### config.mk
export PLATFORM = asap7
export DESIGN_NAME = lsu_dmem_ctrl
export DESIGN_NICKNAME = d
export VERILOG_FILES = /design/src/rtl/lsu_dmem_ctrl.sv
export SDC_FILE = /design/constraint.sdc
export NUM_CORES = 1
export LEC_CHECK = 0
export BUFFER_PORTS_ARGS = -buffer_cell BUFx4_ASAP7_75t_R
export CORE_MARGIN = 2.5
export CORE_UTILIZATION = 57
export CORNER = BC
export DETAILED_ROUTE_END_ITERATION = 10
export PLACE_DENSITY = 0.84
export SETUP_SLACK_MARGIN = 30.0
export SYNTH_ARGS = -nofsm -noshare
export SYNTH_HDL_FRONTEND = slang
export SYNTH_HIERARCHICAL = 1
export SYNTH_MINIMUM_KEEP_SIZE = 0
export SYNTH_SLANG_ARGS = --single-unit
### constraint.sdc
# times in ps, capacitances in fF
create_clock -name clk_i -period 290 [get_ports clk_i]
set_clock_uncertainty 5 [all_clocks]
set_input_delay 43.5 -clock clk_i [delete_from_list [all_inputs] [get_ports clk_i]]
set_output_delay 43.5 -clock clk_i [all_outputs]
set_load 5 [all_outputs]
### src/rtl/lsu_dmem_ctrl.sv
// Load/store unit front end for a single-port data memory.
// Handles byte/half/word access, sub-word stores by read-modify-write, and misalignment errors.

module lsu_dmem_lane #(
  parameter int LANE = 0
) (
  input  logic [1:0]  size_i,
  input  logic [1:0]  boff_i,
  input  logic [31:0] wdata_i,
  input  logic [7:0]  rd_byte_i,
  output logic [7:0]  byte_o
);
  localparam logic [1:0] LID = 2'(LANE);

  logic       en;
  logic [7:0] src;

  // Store data arrives right-aligned, so sub-word sizes pick from the low bytes.
  always_comb begin
    en  = 1'b0;
    src = wdata_i[8*LANE +: 8];
    case (size_i)
      2'b00: begin
        en  = (boff_i == LID);
        src = wdata_i[7:0];
      end
      2'b01: begin
        en  = (boff_i[1] == LID[1]);
        src = wdata_i[8*(LANE%2) +: 8];
      end
      2'b10:   en = 1'b1;
      default: en = 1'b0;
    endcase
    byte_o = en ? src : rd_byte_i;
  end
endmodule

module lsu_dmem_ctrl #(
  parameter int ADDR_W = 5
) (
  input  logic              clk_i,
  input  logic              rst_i,
  input  logic              req_valid_i,
  output logic              req_ready_o,
  input  logic              req_we_i,
  input  logic [1:0]        req_size_i,
  input  logic              req_unsigned_i,
  input  logic [ADDR_W+1:0] req_addr_i,
  input  logic [31:0]       req_wdata_i,
  output logic              rsp_valid_o,
  output logic [31:0]       rsp_rdata_o,
  output logic              rsp_err_o,
  output logic              mem_we_o,
  output logic [ADDR_W-1:0] mem_addr_o,
  output logic [31:0]       mem_wdata_o,
  input  logic [31:0]       mem_rdata_i
);
  localparam int NUM_LANES = 4;

  typedef enum logic [1:0] {IDLE, READ, WRITE, RESP} state_e;

  state_e                        state_q, state_d;
  logic                          we_q, uns_q, err_q;
  logic [1:0]                    size_q;
  logic [ADDR_W+1:0]             addr_q;
  logic [31:0]                   wdata_q, rdword_q, rdata_q, ld_data;
  logic [7:0]                    ld_byte;
  logic [15:0]                   ld_half;
  logic [NUM_LANES-1:0][7:0]     merged;
  logic                          req_err, accept;

  assign req_err = (req_size_i == 2'b11)
                 | ((req_size_i == 2'b01) & req_addr_i[0])
                 | ((req_size_i == 2'b10) & (|req_addr_i[1:0]));
  assign accept  = req_valid_i & req_ready_o;

  always_ff @(posedge clk_i or posedge rst_i) begin
    if (rst_i) state_q <= IDLE;
    else       state_q <= state_d;
  end

  always_comb begin
    state_d = state_q;
    case (state_q)
      IDLE: if (accept) begin
        if (req_err)                             state_d = RESP;
        else if (req_we_i && req_size_i == 2'b10) state_d = WRITE;
        else                                     state_d = READ;
      end
      READ:    state_d = we_q ? WRITE : RESP;
      WRITE:   state_d = RESP;
      default: state_d = IDLE;
    endcase
  end

  always_comb begin
    req_ready_o = (state_q == IDLE) & ~rst_i;
    rsp_valid_o = (state_q == RESP);
    rsp_err_o   = (state_q == RESP) & err_q;
    mem_we_o    = (state_q == WRITE);
    mem_addr_o  = '0;
    mem_wdata_o = '0;
    if (state_q == READ || state_q == WRITE) mem_addr_o = addr_q[ADDR_W+1:2];
    if (state_q == WRITE)                    mem_wdata_o = merged;
  end

  assign rsp_rdata_o = rdata_q;

  // Word stores enable every lane, so the merge path also covers them.
  for (genvar g = 0; g < NUM_LANES; g++) begin : g_lane
    lsu_dmem_lane #(.LANE(g)) u_lane (
      .size_i    (size_q),
      .boff_i    (addr_q[1:0]),
      .wdata_i   (wdata_q),
      .rd_byte_i (rdword_q[8*g +: 8]),
      .byte_o    (merged[g])
    );
  end

  always_comb begin
    ld_byte = mem_rdata_i[{addr_q[1:0], 3'b000} +: 8];
    ld_half = mem_rdata_i[{addr_q[1], 4'b0000} +: 16];
    case (size_q)
      2'b00:   ld_data = {{24{~uns_q & ld_byte[7]}}, ld_byte};
      2'b01:   ld_data = {{16{~uns_q & ld_half[15]}}, ld_half};
      default: ld_data = mem_rdata_i;
    endcase
  end

  always_ff @(posedge clk_i or posedge rst_i) begin
    if (rst_i) begin
      we_q     <= 1'b0;
      uns_q    <= 1'b0;
      err_q    <= 1'b0;
      size_q   <= '0;
      addr_q   <= '0;
      wdata_q  <= '0;
      rdword_q <= '0;
      rdata_q  <= '0;
    end else begin
      if (accept) begin
        we_q    <= req_we_i;
        uns_q   <= req_unsigned_i;
        err_q   <= req_err;
        size_q  <= req_size_i;
        addr_q  <= req_addr_i;
        wdata_q <= req_wdata_i;
      end
      if (state_q == READ) rdword_q <= mem_rdata_i;
      // Response data is loaded once on entry to RESP and then held.
      if (state_d == RESP && state_q != RESP)
        rdata_q <= (state_q == READ && !we_q) ? ld_data : 32'h0;
    end
  end
endmodule

### asap7_excerpts/config.mk
# Some lines of asap7/config.mk
# A value set with ?= is a default, which the design's own settings replace.
export DONT_USE_CELLS          = *x1p*_ASAP7* *xp*_ASAP7*
export DONT_USE_CELLS          += SDF* ICG*
export IO_PLACER_H             ?= M4
export IO_PLACER_V             ?= M5
export PLACE_DENSITY ?= 0.60
export MIN_ROUTING_LAYER       ?= M2
export MIN_CLK_ROUTING_LAYER   ?= M4
export MAX_ROUTING_LAYER       ?= M7
### asap7_excerpts/tech.lef
# Some lines of asap7/lef/asap7_tech_1x_201209.lef
LAYER M1
  TYPE ROUTING ;
  DIRECTION VERTICAL ;
  PITCH 0.036 ;
  WIDTH 0.018 ;
END M1
LAYER M2
  TYPE ROUTING ;
  DIRECTION HORIZONTAL ;
  WIDTH 0.018 ;
  PITCH 0.045 0.036 ;
END M2
LAYER M3
  TYPE ROUTING ;
  DIRECTION VERTICAL ;
  PITCH 0.036 ;
  WIDTH 0.018 ;
END M3
LAYER M4
  TYPE ROUTING ;
  DIRECTION HORIZONTAL ;
  PITCH 0.048 ;
  WIDTH 0.024 ;
END M4
LAYER M5
  TYPE ROUTING ;
  DIRECTION VERTICAL ;
  PITCH 0.048 ;
  WIDTH 0.024 ;
END M5
LAYER M6
  TYPE ROUTING ;
  DIRECTION HORIZONTAL ;
  PITCH 0.064 ;
  WIDTH 0.032 ;
END M6
LAYER M7
  TYPE ROUTING ;
  DIRECTION VERTICAL ;
  PITCH 0.064 ;
  WIDTH 0.032 ;
  TYPE ROUTING ;
  DIRECTION VERTICAL ;
END M7
# Some lines of asap7/lef/asap7sc7p5t_28_R_1x_220121a.lef
SITE asap7sc7p5t
  CLASS CORE ;
  SIZE 0.054 BY 0.270 ;
END asap7sc7p5t
### asap7_excerpts/setRC.tcl
# Some lines of asap7/setRC.tcl
# Resistance in kohm and capacitance in fF, per um of wire. Final timing uses extracted values instead.
set_layer_rc -layer M2 -resistance 4.62311E-02 -capacitance 1.84542E-01
set_layer_rc -layer M3 -resistance 3.63251E-02 -capacitance 1.53955E-01
set_layer_rc -layer M4 -resistance 2.03083E-02 -capacitance 1.89434E-01
set_layer_rc -layer M5 -resistance 1.93005E-02 -capacitance 1.71593E-01
set_layer_rc -layer M6 -resistance 1.18619E-02 -capacitance 1.76146E-01
set_layer_rc -layer M7 -resistance 1.25311E-02 -capacitance 1.47030E-01
set_wire_rc -signal -resistance 3.23151E-02 -capacitance 1.73323E-01
set_wire_rc -clock -resistance 5.13971E-02 -capacitance 1.44549E-01
### asap7_excerpts/cells.lib
/* Parts of the Liberty data used for synthesis and timing (excerpt, values as in the source).
   Cells: for some kinds of gate, the type with the most instances after synthesis (run 1). It also
   covers part of the worst setup path after synthesis (run 1). Some of that path's arcs have their
   delay table, in full. Where several tables fit an arc's edges, the slowest sets its delay; tables
   that set no delay on this path are left out. Further tables are examples, with their first few
   index points only. Units and nominal conditions, the same in each file, are given once.
   Everything else is left out. */
/* asap7/lib/NLDM/asap7sc7p5t_AO_RVT_FF_nldm_211120.lib.gz */
library (asap7sc7p5t_AO_RVT_FF_nldm_211120) {
  delay_model : table_lookup;
  capacitive_load_unit (1,ff);
  leakage_power_unit : "1pW";
  time_unit : "1ps";
  voltage_unit : "1V";
  nom_temperature : 0;
  nom_voltage : 0.77;
  operating_conditions (PVT_0P77V_0C) {
    process : 1;
    temperature : 0;
    voltage : 0.77;
  }
  lu_table_template (delay_template_7x7_x1) {
    variable_1 : input_net_transition;
    variable_2 : total_output_net_capacitance;
  }
  cell (AO21x1_ASAP7_75t_R) {
    area : 0.08748;
    leakage_power () {
      value : 82.0151;
    }
    pin (Y) {
      direction : output;
      function : "(A1 * A2) + (B)";
      max_capacitance : 46.08;
    }
    pin (A1) {
      direction : input;
      capacitance : 0.620008;
    }
    pin (A2) {
      direction : input;
      capacitance : 0.634173;
    }
    pin (B) {
      direction : input;
      capacitance : 0.634463;
    }
  }
  cell (AOI21x1_ASAP7_75t_R) {
    area : 0.11664;
    pin (Y) {
      direction : output;
      function : "(!A1 * !B) + (!A2 * !B)";
      max_capacitance : 23.04;
      timing () {
        related_pin : "B";
        timing_sense : negative_unate;
        timing_type : combinational;
        when : "(A1 * !A2)";
        cell_rise (delay_template_7x7_x1) {
          index_1 ("5, 10, 20, 40, 80, 160, 320");
          index_2 ("0.36, 0.72, 1.44, 2.88, 5.76, 11.52, 23.04");
          values ( \
            "6.58224, 7.57425, 9.47029, 13.229, 20.5693, 35.1955, 64.3612", \
            "8.05003, 9.04459, 10.9626, 14.6989, 22.0752, 36.696, 65.8836", \
            "10.1169, 11.4443, 13.8547, 17.8818, 25.2913, 39.8242, 68.9943", \
            "12.9424, 14.6526, 17.8209, 23.0963, 31.6689, 46.3363, 75.462", \
            "16.785, 19.029, 23.0274, 29.9133, 41.2563, 59.0409, 88.1461", \
            "22.3696, 25.2988, 30.3598, 39.3327, 54.1722, 77.5126, 113.554", \
            "30.5717, 34.2711, 40.972, 52.4448, 71.599, 102.22, 149.492" \
          );
        }
      }
    }
    pin (A1) {
      direction : input;
      capacitance : 1.23979;
    }
    pin (A2) {
      direction : input;
      capacitance : 1.08977;
    }
    pin (B) {
      direction : input;
      capacitance : 1.24162;
    }
  }
}
/* asap7/lib/NLDM/asap7sc7p5t_INVBUF_RVT_FF_nldm_220122.lib.gz */
library (asap7sc7p5t_INVBUF_RVT_FF_nldm_211120) {
  cell (INVx1_ASAP7_75t_R) {
    area : 0.04374;
    leakage_power () {
      value : 32.6162;
    }
    pin (Y) {
      direction : output;
      function : "!A";
      max_capacitance : 46.08;
    }
    pin (A) {
      direction : input;
      capacitance : 0.683716;
    }
  }
}
/* asap7/lib/NLDM/asap7sc7p5t_OA_RVT_FF_nldm_211120.lib.gz */
library (asap7sc7p5t_OA_RVT_FF_nldm_211120) {
  lu_table_template (delay_template_7x7_x1) {
    variable_1 : input_net_transition;
    variable_2 : total_output_net_capacitance;
  }
  cell (OA211x2_ASAP7_75t_R) {
    area : 0.11664;
    pin (Y) {
      direction : output;
      function : "(A1 * B * C) + (A2 * B * C)";
      max_capacitance : 92.16;
      timing () {
        related_pin : "C";
        timing_sense : positive_unate;
        timing_type : combinational;
        when : "(A1 * A2 * B)";
        cell_fall (delay_template_7x7_x1) {
          index_1 ("5, 10, 20, 40, 80, 160, 320");
          index_2 ("1.44, 2.88, 5.76, 11.52, 23.04, 46.08, 92.16");
          values ( \
            "27.1437, 30.0481, 34.6625, 42.3958, 56.3538, 83.3534, 137.074", \
            "28.6706, 31.5883, 36.2155, 43.9349, 57.895, 84.929, 138.605", \
            "31.9513, 34.8739, 39.486, 47.2416, 61.2327, 88.2592, 141.959", \
            "39.046, 41.9706, 46.5695, 54.2892, 68.2576, 95.2904, 148.977", \
            "51.105, 54.2167, 59.0118, 66.8086, 80.8461, 107.709, 161.442", \
            "68.6112, 72.0345, 77.2663, 85.5249, 99.8177, 126.838, 180.398", \
            "94.7547, 98.6063, 104.514, 113.382, 128.08, 155.176, 208.584" \
          );
        }
      }
    }
    pin (A1) {
      direction : input;
      capacitance : 0.541166;
    }
    pin (A2) {
      direction : input;
      capacitance : 0.570419;
    }
    pin (B) {
      direction : input;
      capacitance : 0.437017;
    }
    pin (C) {
      direction : input;
      capacitance : 0.447261;
    }
  }
  cell (OA21x2_ASAP7_75t_R) {
    area : 0.10206;
    leakage_power () {
      value : 118.393;
    }
    pin (Y) {
      direction : output;
      function : "(A1 * B) + (A2 * B)";
      max_capacitance : 92.16;
    }
    pin (A1) {
      direction : input;
      capacitance : 0.618357;
    }
    pin (A2) {
      direction : input;
      capacitance : 0.64849;
    }
    pin (B) {
      direction : input;
      capacitance : 0.636321;
    }
  }
}
/* asap7/lib/NLDM/asap7sc7p5t_SEQ_RVT_FF_nldm_220123.lib */
library (asap7sc7p5t_SEQ_RVT_FF_nldm_220123) {
  power_lut_template (passive_power_template_7x1) {
    variable_1 : input_transition_time;
  }
  cell (DFFASRHQNx1_ASAP7_75t_R) {
    area : 0.37908;
    leakage_power () {
      value : 190.671;
    }
    pin (QN) {
      direction : output;
      function : "IQN";
      max_capacitance : 46.08;
    }
    pin (CLK) {
      direction : input;
      capacitance : 0.503152;
      internal_power () {
        when : "(!D * !RESETN * !SETN * !QN)";
        rise_power (passive_power_template_7x1) {
          index_1 ("5, 10");
          values ( \
            "0.3345, 0.32966" \
          );
        }
      }
    }
    pin (D) {
      direction : input;
      capacitance : 0.623429;
    }
    pin (RESETN) {
      direction : input;
      capacitance : 0.802909;
    }
    pin (SETN) {
      direction : input;
      capacitance : 1.16446;
    }
    ff (IQN,IQNN) {
      clear : "!SETN";
      clocked_on : "CLK";
      next_state : "!D";
      preset : "!RESETN";
    }
  }
}
; After elaboration in Yosys (flattened, before gate mapping)
; Index checks and enable logic that the tools add are counted.
[word_totals]
register_bits = 110
word_cells = 66
output_inout_bits = 73
[op_classes]
n_reduce_logical = 10
n_mux = 20
shift = 2
eq_ne = 13
bitwise = 12
[op_table]
columns = op, count
row1 = $mux W32, 2
row2 = $pmux W32 S2, 1
row3 = $mux W8, 6
row4 = $shiftx A32 B6 Y16, 1
row5 = $shiftx A32 B6 Y8, 1
row6 = $eq A2 B2 Y1 const B, 8
row7 = $pmux W8 S2, 1
row8 = $pmux W1 S3, 4
row9 = $eq A2 B1 Y1 const B, 4
row10 = $and A1 B1 Y1, 7
row11 = $logic_not A2 Y1, 3
row12 = $mux W2, 3
row13 = $pmux W2 S3, 1
row14 = $mux W5, 1
row15 = $reduce_or A2 Y1, 2
row16 = $logic_and A1 B1 Y1, 3
row17 = $not A1 Y1, 3
row18 = $ne A2 B2 Y1 const B, 1
row19 = $or A1 B1 Y1, 2
row20 = $logic_not A1 Y1, 1
row21 = $logic_or A1 B1 Y1, 1
row22 = $mux W1, 1

; Logic depth before layout (Yosys ltp)
; Gate-level depths: netlist (run 1).
[logic_depth]
word_depth = 9
depth_mapped = 10
ltp_nobuf = 6

; By module
; The synthesis (run 1) kept the hierarchy.
[modules_own_cells]
columns = mod, n_inst, cells_per_inst, seq_area_each_um2, area_each_um2
row1 = lsu_dmem_ctrl, 1, 566, 41.699, 80.248
row2 = lsu_dmem_lane at g_lane[1].u_lane, 1, 41, 0.000, 4.870
row3 = lsu_dmem_lane at g_lane[3].u_lane, 1, 40, 0.000, 4.024
row4 = lsu_dmem_lane at g_lane[2].u_lane, 1, 39, 0.000, 3.835
row5 = lsu_dmem_lane at g_lane[0].u_lane, 1, 23, 0.000, 3.397

; Worst setup path after synthesis (run 1)
; No wires, ideal clock.
[synth_timing]
kind = reg2out
start = register size_q[1]
end = output mem_wdata_o[24]
t_required_ps = 241.5
arrival_time_ps = 245.1
path_stages_with_launch = 11
path_slack_ps = -3.6
cell_sequence = DFFASRHQNx1 > BUFx3 > INVx1 > BUFx2 > BUFx6f > INVx2 > OA211x2 > BUFx6f > AOI21x1 > AO21x2 > AND3x1
[synth_lines]
columns = element, line
row1 = from (decl), 64  ; logic [1:0] size_q;
row2 = from (signal assigned), 145  ; size_q <= req_size_i;
row3 = to (decl), 55  ; output logic [31:0] mem_wdata_o,

; The excerpt's cells in the synthesized netlist (run 1)
[synth_cells_by_type]
columns = cell, count, area_um2
row1 = DFFASRHQNx1, 110, 41.699
row2 = INVx1, 103, 4.505
row3 = OA21x2, 100, 10.206
row4 = AO21x1, 56, 4.899
row5 = OA211x2, 3, 0.350
row6 = AOI21x1, 1, 0.117
row7 = other types (33), 336, 34.598
row8 = all cells, 709, 96.374

; Slew, load and delay along the worst setup path after synthesis (run 1)
; No wires, ideal clock.
[synth_launch]
kind = reg2out
launch_clk_at_ps = 0.0
[synth_path_arcs]
columns = cell, pins, edge_in_out, in_slew_ps, load_fF, cell_delay_ps, t_out_ps
row1 = DFFASRHQNx1, CLK -> QN, rise -> fall, 0.0, 0.69, 34.8, 34.8
row2 = BUFx3, A -> Y, fall -> fall, 14.2, 5.55, 19.2, 54.1
row3 = INVx1, A -> Y, fall -> rise, 12.5, 2.99, 13.8, 67.8
row4 = BUFx2, A -> Y, rise -> rise, 20.4, 17.07, 38.7, 106.5
row5 = BUFx6f, A -> Y, rise -> rise, 53.4, 6.17, 22.3, 128.8
row6 = INVx2, A -> Y, rise -> fall, 10.9, 0.44, 4.2, 133.0
row7 = OA211x2, C -> Y, fall -> fall, 4.2, 1.33, 26.7, 159.7
row8 = BUFx6f, A -> Y, fall -> fall, 11.0, 5.13, 14.9, 174.6
row9 = AOI21x1, B -> Y, fall -> rise, 7.8, 5.08, 19.7, 194.3
row10 = AO21x2, A2 -> Y, rise -> rise, 34.4, 0.65, 20.5, 214.8
row11 = AND3x1, C -> Y, rise -> rise, 6.9, 5.00, 30.3, 245.1
[synth_capture]
arrival_time_ps = 245.1
t_required_ps = 241.5
path_slack_ps = -3.6

==> impl_metrics.toml, run 1 <==
[yosys]
async_flop_share = 1.00
synth.distinct_cells = 39
synth_warnings = 36
seq_area_frac_synth = 0.433
ys_ff_latch = 110
syn_inst = 709
ys.flop_type = "DFFASRHQNx1"
synth.cell_area_sq_um = 96.4
syn_area_per_cell_sq_um = 0.136

[clocking]
path_clk_slew_ps = 23
h-tree-depth = 3
root_buffer = "BUFx4"
cts_sinks = 110
clkLatencyLatePin_ps = 50
cts_tree = "built"
tritoncts.num_buffers = 9
hold_buffers = 0
cts_buffer_depth = 2

[grt]
overflow = 0
grt.total_usage = 0.100
grt_max_degree = 65
grt_pass1_vias = 7388
grt_pass1_wl_microns = 4100

[die]
core_sq_um = 164
dieArea_sq_um = 324
die_h_microns = 18.0
start_util = 0.586
num_rows = 47
die_w_microns = 18.0
boundaryPins = 151

[power]
ir_drop_v = 0.0111
finalPower_mw = 4.63
power_density_nw_per_um2 = 37800
leakagePower_nw = 66.8

[critical_path]
end_kind = "output port"
crit_end = "mem_wdata_o[27]"
crit_fanout = 8
r2r-end = "rsp_rdata_o[29]$_DFFE_PP0P_"
timing.rr.start = "size_q[0]$_DFFE_PP0P_"
cp.arrival_ps = 250
crit_type = "reg2out"
crit_required_ps = 242
r2r_slack_ps = 63
startpoint = "size_q[0]$_DFFE_PP0P_"
start_kind = "register"
ff2ff_path_depth = 7

[final_layout]
antenna_cells = 0
drive_above_1_share = 0.462
fin_nets = 1041
area_growth_pct = 27.1
fin_area_sq_um = 123

[drt]
drc = 0
first_pass_iters = 4
wire_per_inst_microns = 2.60
routed_wl_microns = 2760
drtAntennaViolNets = 0
via_per_inst = 7.79
routed-wl-m3_microns = 1280
vias = 8268
wl_m2_microns = 770
first_iter_violations = 281
wl_m4_microns = 517

[timing]
fin_crit_ps = 298
setup_violations = 24
rsz0062_at_grt = "true"
max_freq_ghz = 3.35
final_max_slew_viol_count = 0
timing.final.ws_setup_ps = -8.22
finalSetupTns_ps = -81.3
slew_headroom = 0.556
min_period_over_period = 1.03
worst_slew_pin_slew_ps = 142
timing_hold_violations_final = 0

[run]
drv_cap = 0

[min_path]
hold_path.class = "in2reg"

[placement]
routabilityCongestion = 0.600
dp.final_hpwl_microns = 2080
place_area_sq_um = 117
io_buffers = 150

[run_status]
status = "finished with violations"
violations = "negative setup slack"
## synthesized netlist by cell type (4+ instances only)
| library cell | instances | share of area |
|---|---|---|
| OA222x2 | 8 | 0.015 |
| OA21x2 | 100 | 0.11 |
| OR3x1 | 35 | 0.032 |
| AND2x2 | 34 | 0.031 |
| INVx1 | 103 | 0.047 |
| NAND2x1 | 10 | 0.0091 |
| OA22x2 | 8 | 0.012 |
| AO32x1 | 32 | 0.039 |
| BUFx6f | 6 | 0.0091 |
| AND3x1 | 38 | 0.034 |
| AO221x1 | 16 | 0.024 |
| AO21x1 | 56 | 0.051 |
| NOR2x1 | 9 | 0.0082 |
| AO21x2 | 18 | 0.019 |
| OR2x2 | 37 | 0.034 |
| BUFx2 | 37 | 0.028 |
| AO222x2 | 8 | 0.015 |
| INVx2 | 4 | 0.0024 |
| BUFx3 | 6 | 0.0054 |
| DFFASRHQNx1 | 110 | 0.43 |
| AO22x1 | 9 | 0.012 |
## worst min path at each step
stage	end	start	cells past startpoint	slack [ps]
after floorplan	wdata_q[16]$_DFFE_PP0P_	wdata_q[16]$_DFFE_PP0P_	2	42
after detailed placement	rsp_rdata_o[19]$_DFFE_PP0P_	rsp_rdata_o[19]$_DFFE_PP0P_	2	42
final	addr_q[3]$_DFFE_PP0P_	req_addr_i[3]	2	5
after global placement	rsp_rdata_o[22]$_DFFE_PP0P_	rsp_rdata_o[22]$_DFFE_PP0P_	2	41
after CTS	addr_q[4]$_DFFE_PP0P_	req_addr_i[4]	2	3
after global routing	addr_q[2]$_DFFE_PP0P_	req_addr_i[2]	2	0.5
## per-layer routing
metal	GRT usage	part of all wire
M2	0.205	0.28
M3	0.192	0.46
M4	0.0495	0.19
M5	0.0465	0.069
M6	0	0
M7	0	0
## where the power goes
group / internal [mW] / switching, mW / leakage (nW)
registers: 0.981 / 0.115 / 12.8
clock network: 0.112 / 0.193 / 1.23
logic: 1.59 / 1.63 / 52.7
total: 2.69 / 1.94 / 66.8
## through the flow
stage / hold WS, ps / instances / utilization / setup WS, ps
after floorplan: 42.4 / 818 / - / 29.1
after global placement: 40.9 / 1026 / 0.712 / 28.8
after detailed placement: 41.7 / 1026 / 0.712 / 24.8
after CTS: 3.41 / 1060 / 0.744 / -7.15
after global routing: 0.519 / 1061 / 0.745 / -16.4
final: 4.52 / 1061 / 0.745 / -8.22
## logic make-up (layout without fill, tap and decap cells)
| family | after synthesis | count (layout) | share of synthesized area |
|---|---|---|---|
| other cells | 1 | 110 | 0.000454 |
| flops | 110 | 110 | 0.433 |
| compound gates | 263 | 265 | 0.303 |
| buf+inv | 164 | 310 | 0.103 |
| simple gates | 171 | 172 | 0.161 |
## area by class of cell
type	count	area [sq um]
fillers	839	42.0
inverters	112	5.44
repair inverters	4	0.277
repair buffers	179	19.8
tie cells	110	4.81
clock buffers	11	1.22
clock inverters	4	0.365
multi-input cells	437	46.2
well taps	94	2.74
flip-flops and latches	110	41.7
## sequential cells by signal, indices dropped and copies added, names as in the netlist
name         flops
we_q             1
uns_q            1
err_q            1
wdata_q         32
size_q           2
rdword_q        32
addr_q           7
rsp_rdata_o     32
state_q          2
## placed cells by master (no fill, tap or decap), types with 9 or more instances in the layout
master       count
OA21x2         100
OR2x2           36
OR3x1           35
TIEHIx1        110
AND3x1          28
DFFASRHQNx1    110
NAND2x1         10
AO21x1          56
AO22x1           9
BUFx4          128
BUFx6f          38
AO21x2          18
AND2x2          34
AO32x1          32
INVx1          101
BUFx3           21
AO221x1         16
AND3x4           9
## repair_timing
action,CTS,global route
endpoints found under the setup margin,37,37
pin swaps,28,2
gates cloned,8,0
setup buffers,11,1
resized for setup,85,2
## worst max-delay path, stage by stage, from the launching register on
cell and delay (ps):
DFFASRHQNx1 62, INVx4 18, OA211x2 32, AOI21x1 26, AO21x2 23, AND3x4 20, BUFx6f 14
Note: power is estimated with default switching activity, not from simulation.
==> run 2, diff against run 1 <==
--- a/config.mk
+++ b/config.mk
@@ -6,6 +6,7 @@
 export NUM_CORES = 1
 export LEC_CHECK = 0
 export BUFFER_PORTS_ARGS = -buffer_cell BUFx4_ASAP7_75t_R
+export CORE_ASPECT_RATIO = 0.5
 export CORE_MARGIN = 2.5
 export CORE_UTILIZATION = 57
 export CORNER = BC
==> run 2 against run 1 <==
Combinational power about the same. Worst setup slack improved by 3.6 ps. First-iteration DRC count decreased by 11%. Via count decreased by 0.36%. Total power increased by 1.3%. The flow still finishes with violations (negative setup slack). Non-clock buffer count increased by 8. Global-route usage decreased by 0.52 points. Cell count decreased by 2.0%. Critical endpoint is now mem_wdata_o[12]. Maximum frequency increased by 1.2%. Largest cell class unchanged. Worst hold slack got worse by 1.0 ps. Sequential share of layout area decreased by 0.13 points. Utilization increased by 0.90 points.
==> impl_metrics.toml, run 2 (same netlist as run 1, synthesis figures left out) <==
[run_status]
status = "finished with violations"
violations = "negative setup slack"

[grt]
grt.total_usage = 0.0949
grt_max_degree = 94
grt_pass1_wl_microns = 4010
overflow = 0
grt_pass1_vias = 7036

[clocking]
root_buffer = "BUFx4"
cts_buffer_depth = 2
clkLatencyLatePin_ps = 50
cts_tree = "built"
cts_sinks = 110
path_clk_slew_ps = 26
tritoncts.num_buffers = 9
h-tree-depth = 3

[final_layout]
fillers = 860
final_common_cell = "BUFx4"
seq_area_sq_um = 41.7
area_growth_pct = 27.6
fin_nets = 1047
multiInputGateArea_sq_um = 46.3
final_cell_mix = "123 x BUFx4, 110 x DFFASRHQNx1, 110 x TIEHIx1"
drive_above_1_share = 0.467
fin_area_sq_um = 123
antenna_cells = 0

[power]
ir_drop_v = 0.0102
finalPower_mw = 4.69
power_density_nw_per_um2 = 38100
leakagePower_nw = 67.9

[die]
num_rows = 33
die_h_microns = 14.2
core_sq_um = 163
boundaryPins = 151
start_util = 0.591
dieArea_sq_um = 332
die_w_microns = 23.4

[timing]
setup_violations = 24
max_freq_ghz = 3.39
rsz0062_at_grt = "true"
timing.final.ws_setup_ps = -4.65
min_period_over_period = 1.02
fin_hold_ws_ps = 3.50
slew_headroom = 0.487
timing_hold_violations_final = 0
worst_slew_pin_slew_ps = 164
final_max_slew_viol_count = 0
finalSetupTns_ps = -46.9
fin_crit_ps = 295

[placement]
io_buffers = 150
dp.final_hpwl_microns = 2040
place_area_sq_um = 116
routabilityCongestion = 0.597

[drt]
routed_wl_microns = 2710
via_per_inst = 7.92
drtAntennaViolNets = 0
drc = 0
wire_per_inst_microns = 2.61
vias = 8238
first_pass_iters = 4
first_iter_violations = 251

[run]
drv_cap = 0

[critical_path]
start_kind = "register"
crit_fanout = 8
cp_slowest_cell = "DFFASRHQNx1"
crit_required_ps = 242
crit_type = "reg2out"
cp.arrival_ps = 246
path_common_cell = "BUFx6f"
crit_path_max_incr_delay_ps = 46
cp_cell_sequence = "BUFx3, INVx4, BUFx6f, OR2x6, AOI22x1, OA21x2, AND3x1, BUFx6f"
end_kind = "output port"

[min_path]
hold_path.class = "in2async"
[run 2: worst max-delay path, delay by kind of cell, from the launching register on]
kind	cells	cell delay [ps]
flip-flops	1	46
AO/OA/AOI/OAI	2	47
buffers and inverters	4	58
AND/OR/NAND/NOR	2	40
[run 2: area by class of cell]
class,instances,area share
Multi-Input combinational cell,437,0.376
Inverter,112,0.0433
Sequential cell,110,0.339
Clock buffer,12,0.0114
Timing Repair Buffer,187,0.169
Tap cell,66,0.0157
Timing Repair inverter,2,0.00130
Tie cell,110,0.0391
Clock inverter,4,0.00522
[run 2: per-stage QoR]
stage | setup WS (ps) | utilization | cells
2_1_floorplan | 29.1 | - | 818
5_1_grt | -11.4 | 0.754 | 1040
3_5_place_dp | 27.5 | 0.714 | 1000
6_report | -4.65 | 0.754 | 1040
3_3_place_gp | 31.4 | 0.714 | 1000
4_1_cts | -1.96 | 0.752 | 1039
[run 2: repair_timing]
| item | CTS | global route |
|---|---|---|
| pin swaps | 37 | 11 |
| setup buffers | 17 | 1 |
| gates cloned | 5 | 0 |
| hold endpoints to repair | 17 | 0 |
| hold buffers | 1 | 0 |
| gates resized for setup | 83 | 7 |
| setup endpoints to repair | 37 | 38 |
[run 2: routing by layer]
metal  track usage  up-vias  wire length, microns
M7               0        -                     0
M6               0        0                     0
M5          0.0435        2                   222
M4          0.0377      165                   483
M3           0.168      856                  1130
M2           0.218     4327                   875
M1               -     2888                     -
[run 2: power breakdown]
part | total [mW] | leakage [nW] | internal [mW] | switching, mW
sequential | 1.09 | 12.8 | 0.981 | 0.105
clock | 0.337 | 1.45 | 0.131 | 0.206
combinational | 3.26 | 53.6 | 1.63 | 1.63
total | 4.69 | 67.9 | 2.74 | 1.94
[run 2: path summary, 6_finish.rpt]
kind,cells after the start,startpoint,slack [ps],end
min in group clk_i,2,req_addr_i[4],4,addr_q[4]$_DFFE_PP0P_
worst min-delay path,3,rst_i,3,rsp_rdata_o[10]$_DFFE_PP0P_
worst min register to register,2,rsp_rdata_o[16]$_DFFE_PP0P_,42,rsp_rdata_o[16]$_DFFE_PP0P_
worst max register to register,6,state_q[0]$_DFF_PP0_,57,rsp_rdata_o[6]$_DFFE_PP0P_
max in group asynchronous,4,rst_i,180,wdata_q[6]$_DFFE_PP0P_
worst max-delay path,8,size_q[0]$_DFFE_PP0P_,-5,mem_wdata_o[12]
==> run 3, diff against run 2 <==
--- a/config.mk
+++ b/config.mk
@@ -8,11 +8,12 @@
 export BUFFER_PORTS_ARGS = -buffer_cell BUFx4_ASAP7_75t_R
 export CORE_ASPECT_RATIO = 0.5
 export CORE_MARGIN = 2.5
-export CORE_UTILIZATION = 57
+export CORE_UTILIZATION = 30
 export CORNER = BC
 export DETAILED_ROUTE_END_ITERATION = 10
-export PLACE_DENSITY = 0.84
+export PLACE_DENSITY = 0.51
 export SETUP_SLACK_MARGIN = 30.0
+export SLEW_MARGIN = 20
 export SYNTH_ARGS = -nofsm -noshare
 export SYNTH_HDL_FRONTEND = slang
 export SYNTH_HIERARCHICAL = 1
==> run 3 against run 2 <==
The run now ends clean. Total power rose by 2.0%. Count of clock-buffer cells in the layout fell by 2. First-iteration DRC count rose by 13%. Critical endpoint is now mem_wdata_o[16]. Maximum frequency rose by 1.9%.
==> impl_metrics.toml, run 3 (same netlist as run 1, synthesis figures left out) <==
[final_layout]
drive_above_1_share = 0.469
area_growth_pct = 30.1
antenna_cells = 0
final_cell_mix = "120 x BUFx4, 110 x DFFASRHQNx1, 110 x TIEHIx1"
fin_nets = 1049
post-route-util = 0.399
fillers = 1654
final_common_cell = "BUFx4"

[power]
power_density_nw_per_um2 = 38100
leakagePower_nw = 68.7
ir_drop_v = 0.00744
finalPower_mw = 4.78

[grt]
grt_busiest_layer = "M2"
m2_usage = 0.147
overflow = 0
use_m4 = 0.0192
grt.total_usage = 0.0693
grt_pass1_vias = 7252
grt_max_degree = 80
grtUsagem3 = 0.131
grt_pass1_wl_microns = 4580

[drt]
routed_wl_microns = 3160
first_iter_violations = 283
vias = 8116
drc = 0
drtAntennaViolNets = 0
wire_per_inst_microns = 2.89
via_per_inst = 7.43
first_pass_iters = 4

[placement]
routabilityCongestion = 0.585
io_buffers = 150
dp.final_hpwl_microns = 2400

[critical_path]
crit_required_ps = 242
crit_path_max_incr_delay_ps = 52
cp.arrival_ps = 241
crit_type = "reg2out"
start_kind = "register"
crit_fanout = 7
cp_cell_sequence = "INVx4, BUFx6f, INVx6, OA211x2, OA21x2, AO21x2, AND3x4, BUFx6f"
path_common_cell = "BUFx6f"
cp_slowest_cell = "DFFASRHQNx1"
end_kind = "output port"

[timing]
final_max_slew_viol_count = 0
setup_violations = 0
fin_crit_ps = 289
worst_slew_pin_slew_ps = 194
timing_hold_violations_final = 0
slew_headroom = 0.394
max_freq_ghz = 3.46
rsz0062_at_grt = "true"
min_period_over_period = 0.997

[clocking]
cts_sinks = 110
path_clk_slew_ps = 16
root_buffer = "BUFx8"
tritoncts.num_buffers = 9
h-tree-depth = 3
cts_buffer_depth = 2
cts_tree = "built"
clkLatencyLatePin_ps = 45
hold_buffers = 0

[die]
num_rows = 46
start_util = 0.307
boundaryPins = 151
dieArea_sq_um = 536
die_w_microns = 30.3
die_h_microns = 17.7
core_sq_um = 314

[run_status]
status = "finished, final reports clean"

[min_path]
hold_path.class = "in2reg"

[run]
drv_cap = 0
## run 3: cell types whose count changed in the layout (fill, tap and decap cells not counted), moves of 2 or more
cell    change
BUFx4       -3
BUFx4f      -3
AND2x4      -2
INVx6       +2
BUFx8       +8
AND2x2      +2
## run 3: final cells by class
type	count	area, sq um	share of cell area
tap	116	3.38	0.0270
timing repair buffer	190	21.1	0.168
timing repair inverter	2	0.175	0.00140
inverter	112	5.42	0.0433
tie	110	4.81	0.0384
clock buffer	10	1.65	0.0131
sequential	110	41.7	0.333
multi-input combinational	436	46.1	0.367
clock inverter	6	1.06	0.00849
## run 3: path summary, 6_finish.rpt
check / cells after the start / slack (ps) / from / end
setup reg to reg: 6 / 67 / addr_q[1]$_DFFE_PP0P_ / rsp_rdata_o[9]$_DFFE_PP0P_
min in group asynchronous: 3 / 23 / rst_i / rsp_rdata_o[9]$_DFFE_PP0P_
setup / recovery: 8 / 0.9 / size_q[1]$_DFFE_PP0P_ / mem_wdata_o[16]
hold reg to reg: 2 / 41 / rsp_rdata_o[16]$_DFFE_PP0P_ / rsp_rdata_o[16]$_DFFE_PP0P_
max in group asynchronous: 4 / 145 / rst_i / wdata_q[5]$_DFFE_PP0P_
hold / removal: 2 / 12 / req_addr_i[5] / addr_q[5]$_DFFE_PP0P_
## run 3: critical path, delay by kind of cell (launching register included)
kind / cells / cell delay [ps]
flops: 1 / 52
simple gates: 1 / 20
compound gates: 3 / 70
buf+inv: 4 / 53
## run 3: report_power, final
part / switching [mW] / internal (mW) / total [mW] / leakage [nW]
registers: 0.101 / 0.985 / 1.09 / 12.8
clock network: 0.225 / 0.163 / 0.389 / 1.93
logic: 1.67 / 1.64 / 3.30 / 54.0
## run 3: stage by stage
step | setup WS, ps | hold WS, ps | std cells | area (sq um) | TNS [ps]
after floorplan | 29.1 | 42.4 | 818 | 102 | 0
after global placement | 22.6 | 41.4 | 1051 | 118 | 0
after detailed placement | 20.6 | 41.3 | 1051 | 118 | 0
after CTS | -2.42 | 7.92 | 1088 | 124 | -21.6
after global routing | -5.68 | 8.72 | 1092 | 125 | -67.6
final | 0.891 | 12.2 | 1092 | 125 | 0
## run 3: timing repair
action / in CTS / in global routing
gates resized for setup: 65 / 22
setup endpoints to repair: 37 / 32
gates cloned: 6 / 0
setup buffers: 15 / 4
pin swaps: 27 / 12
## run 3: routing by layer
metal,part of all wire,wire (microns)
M3,0.46,1470
M6,0,0
M5,0.094,298
M2,0.37,1180
M7,0,0
M4,0.067,210
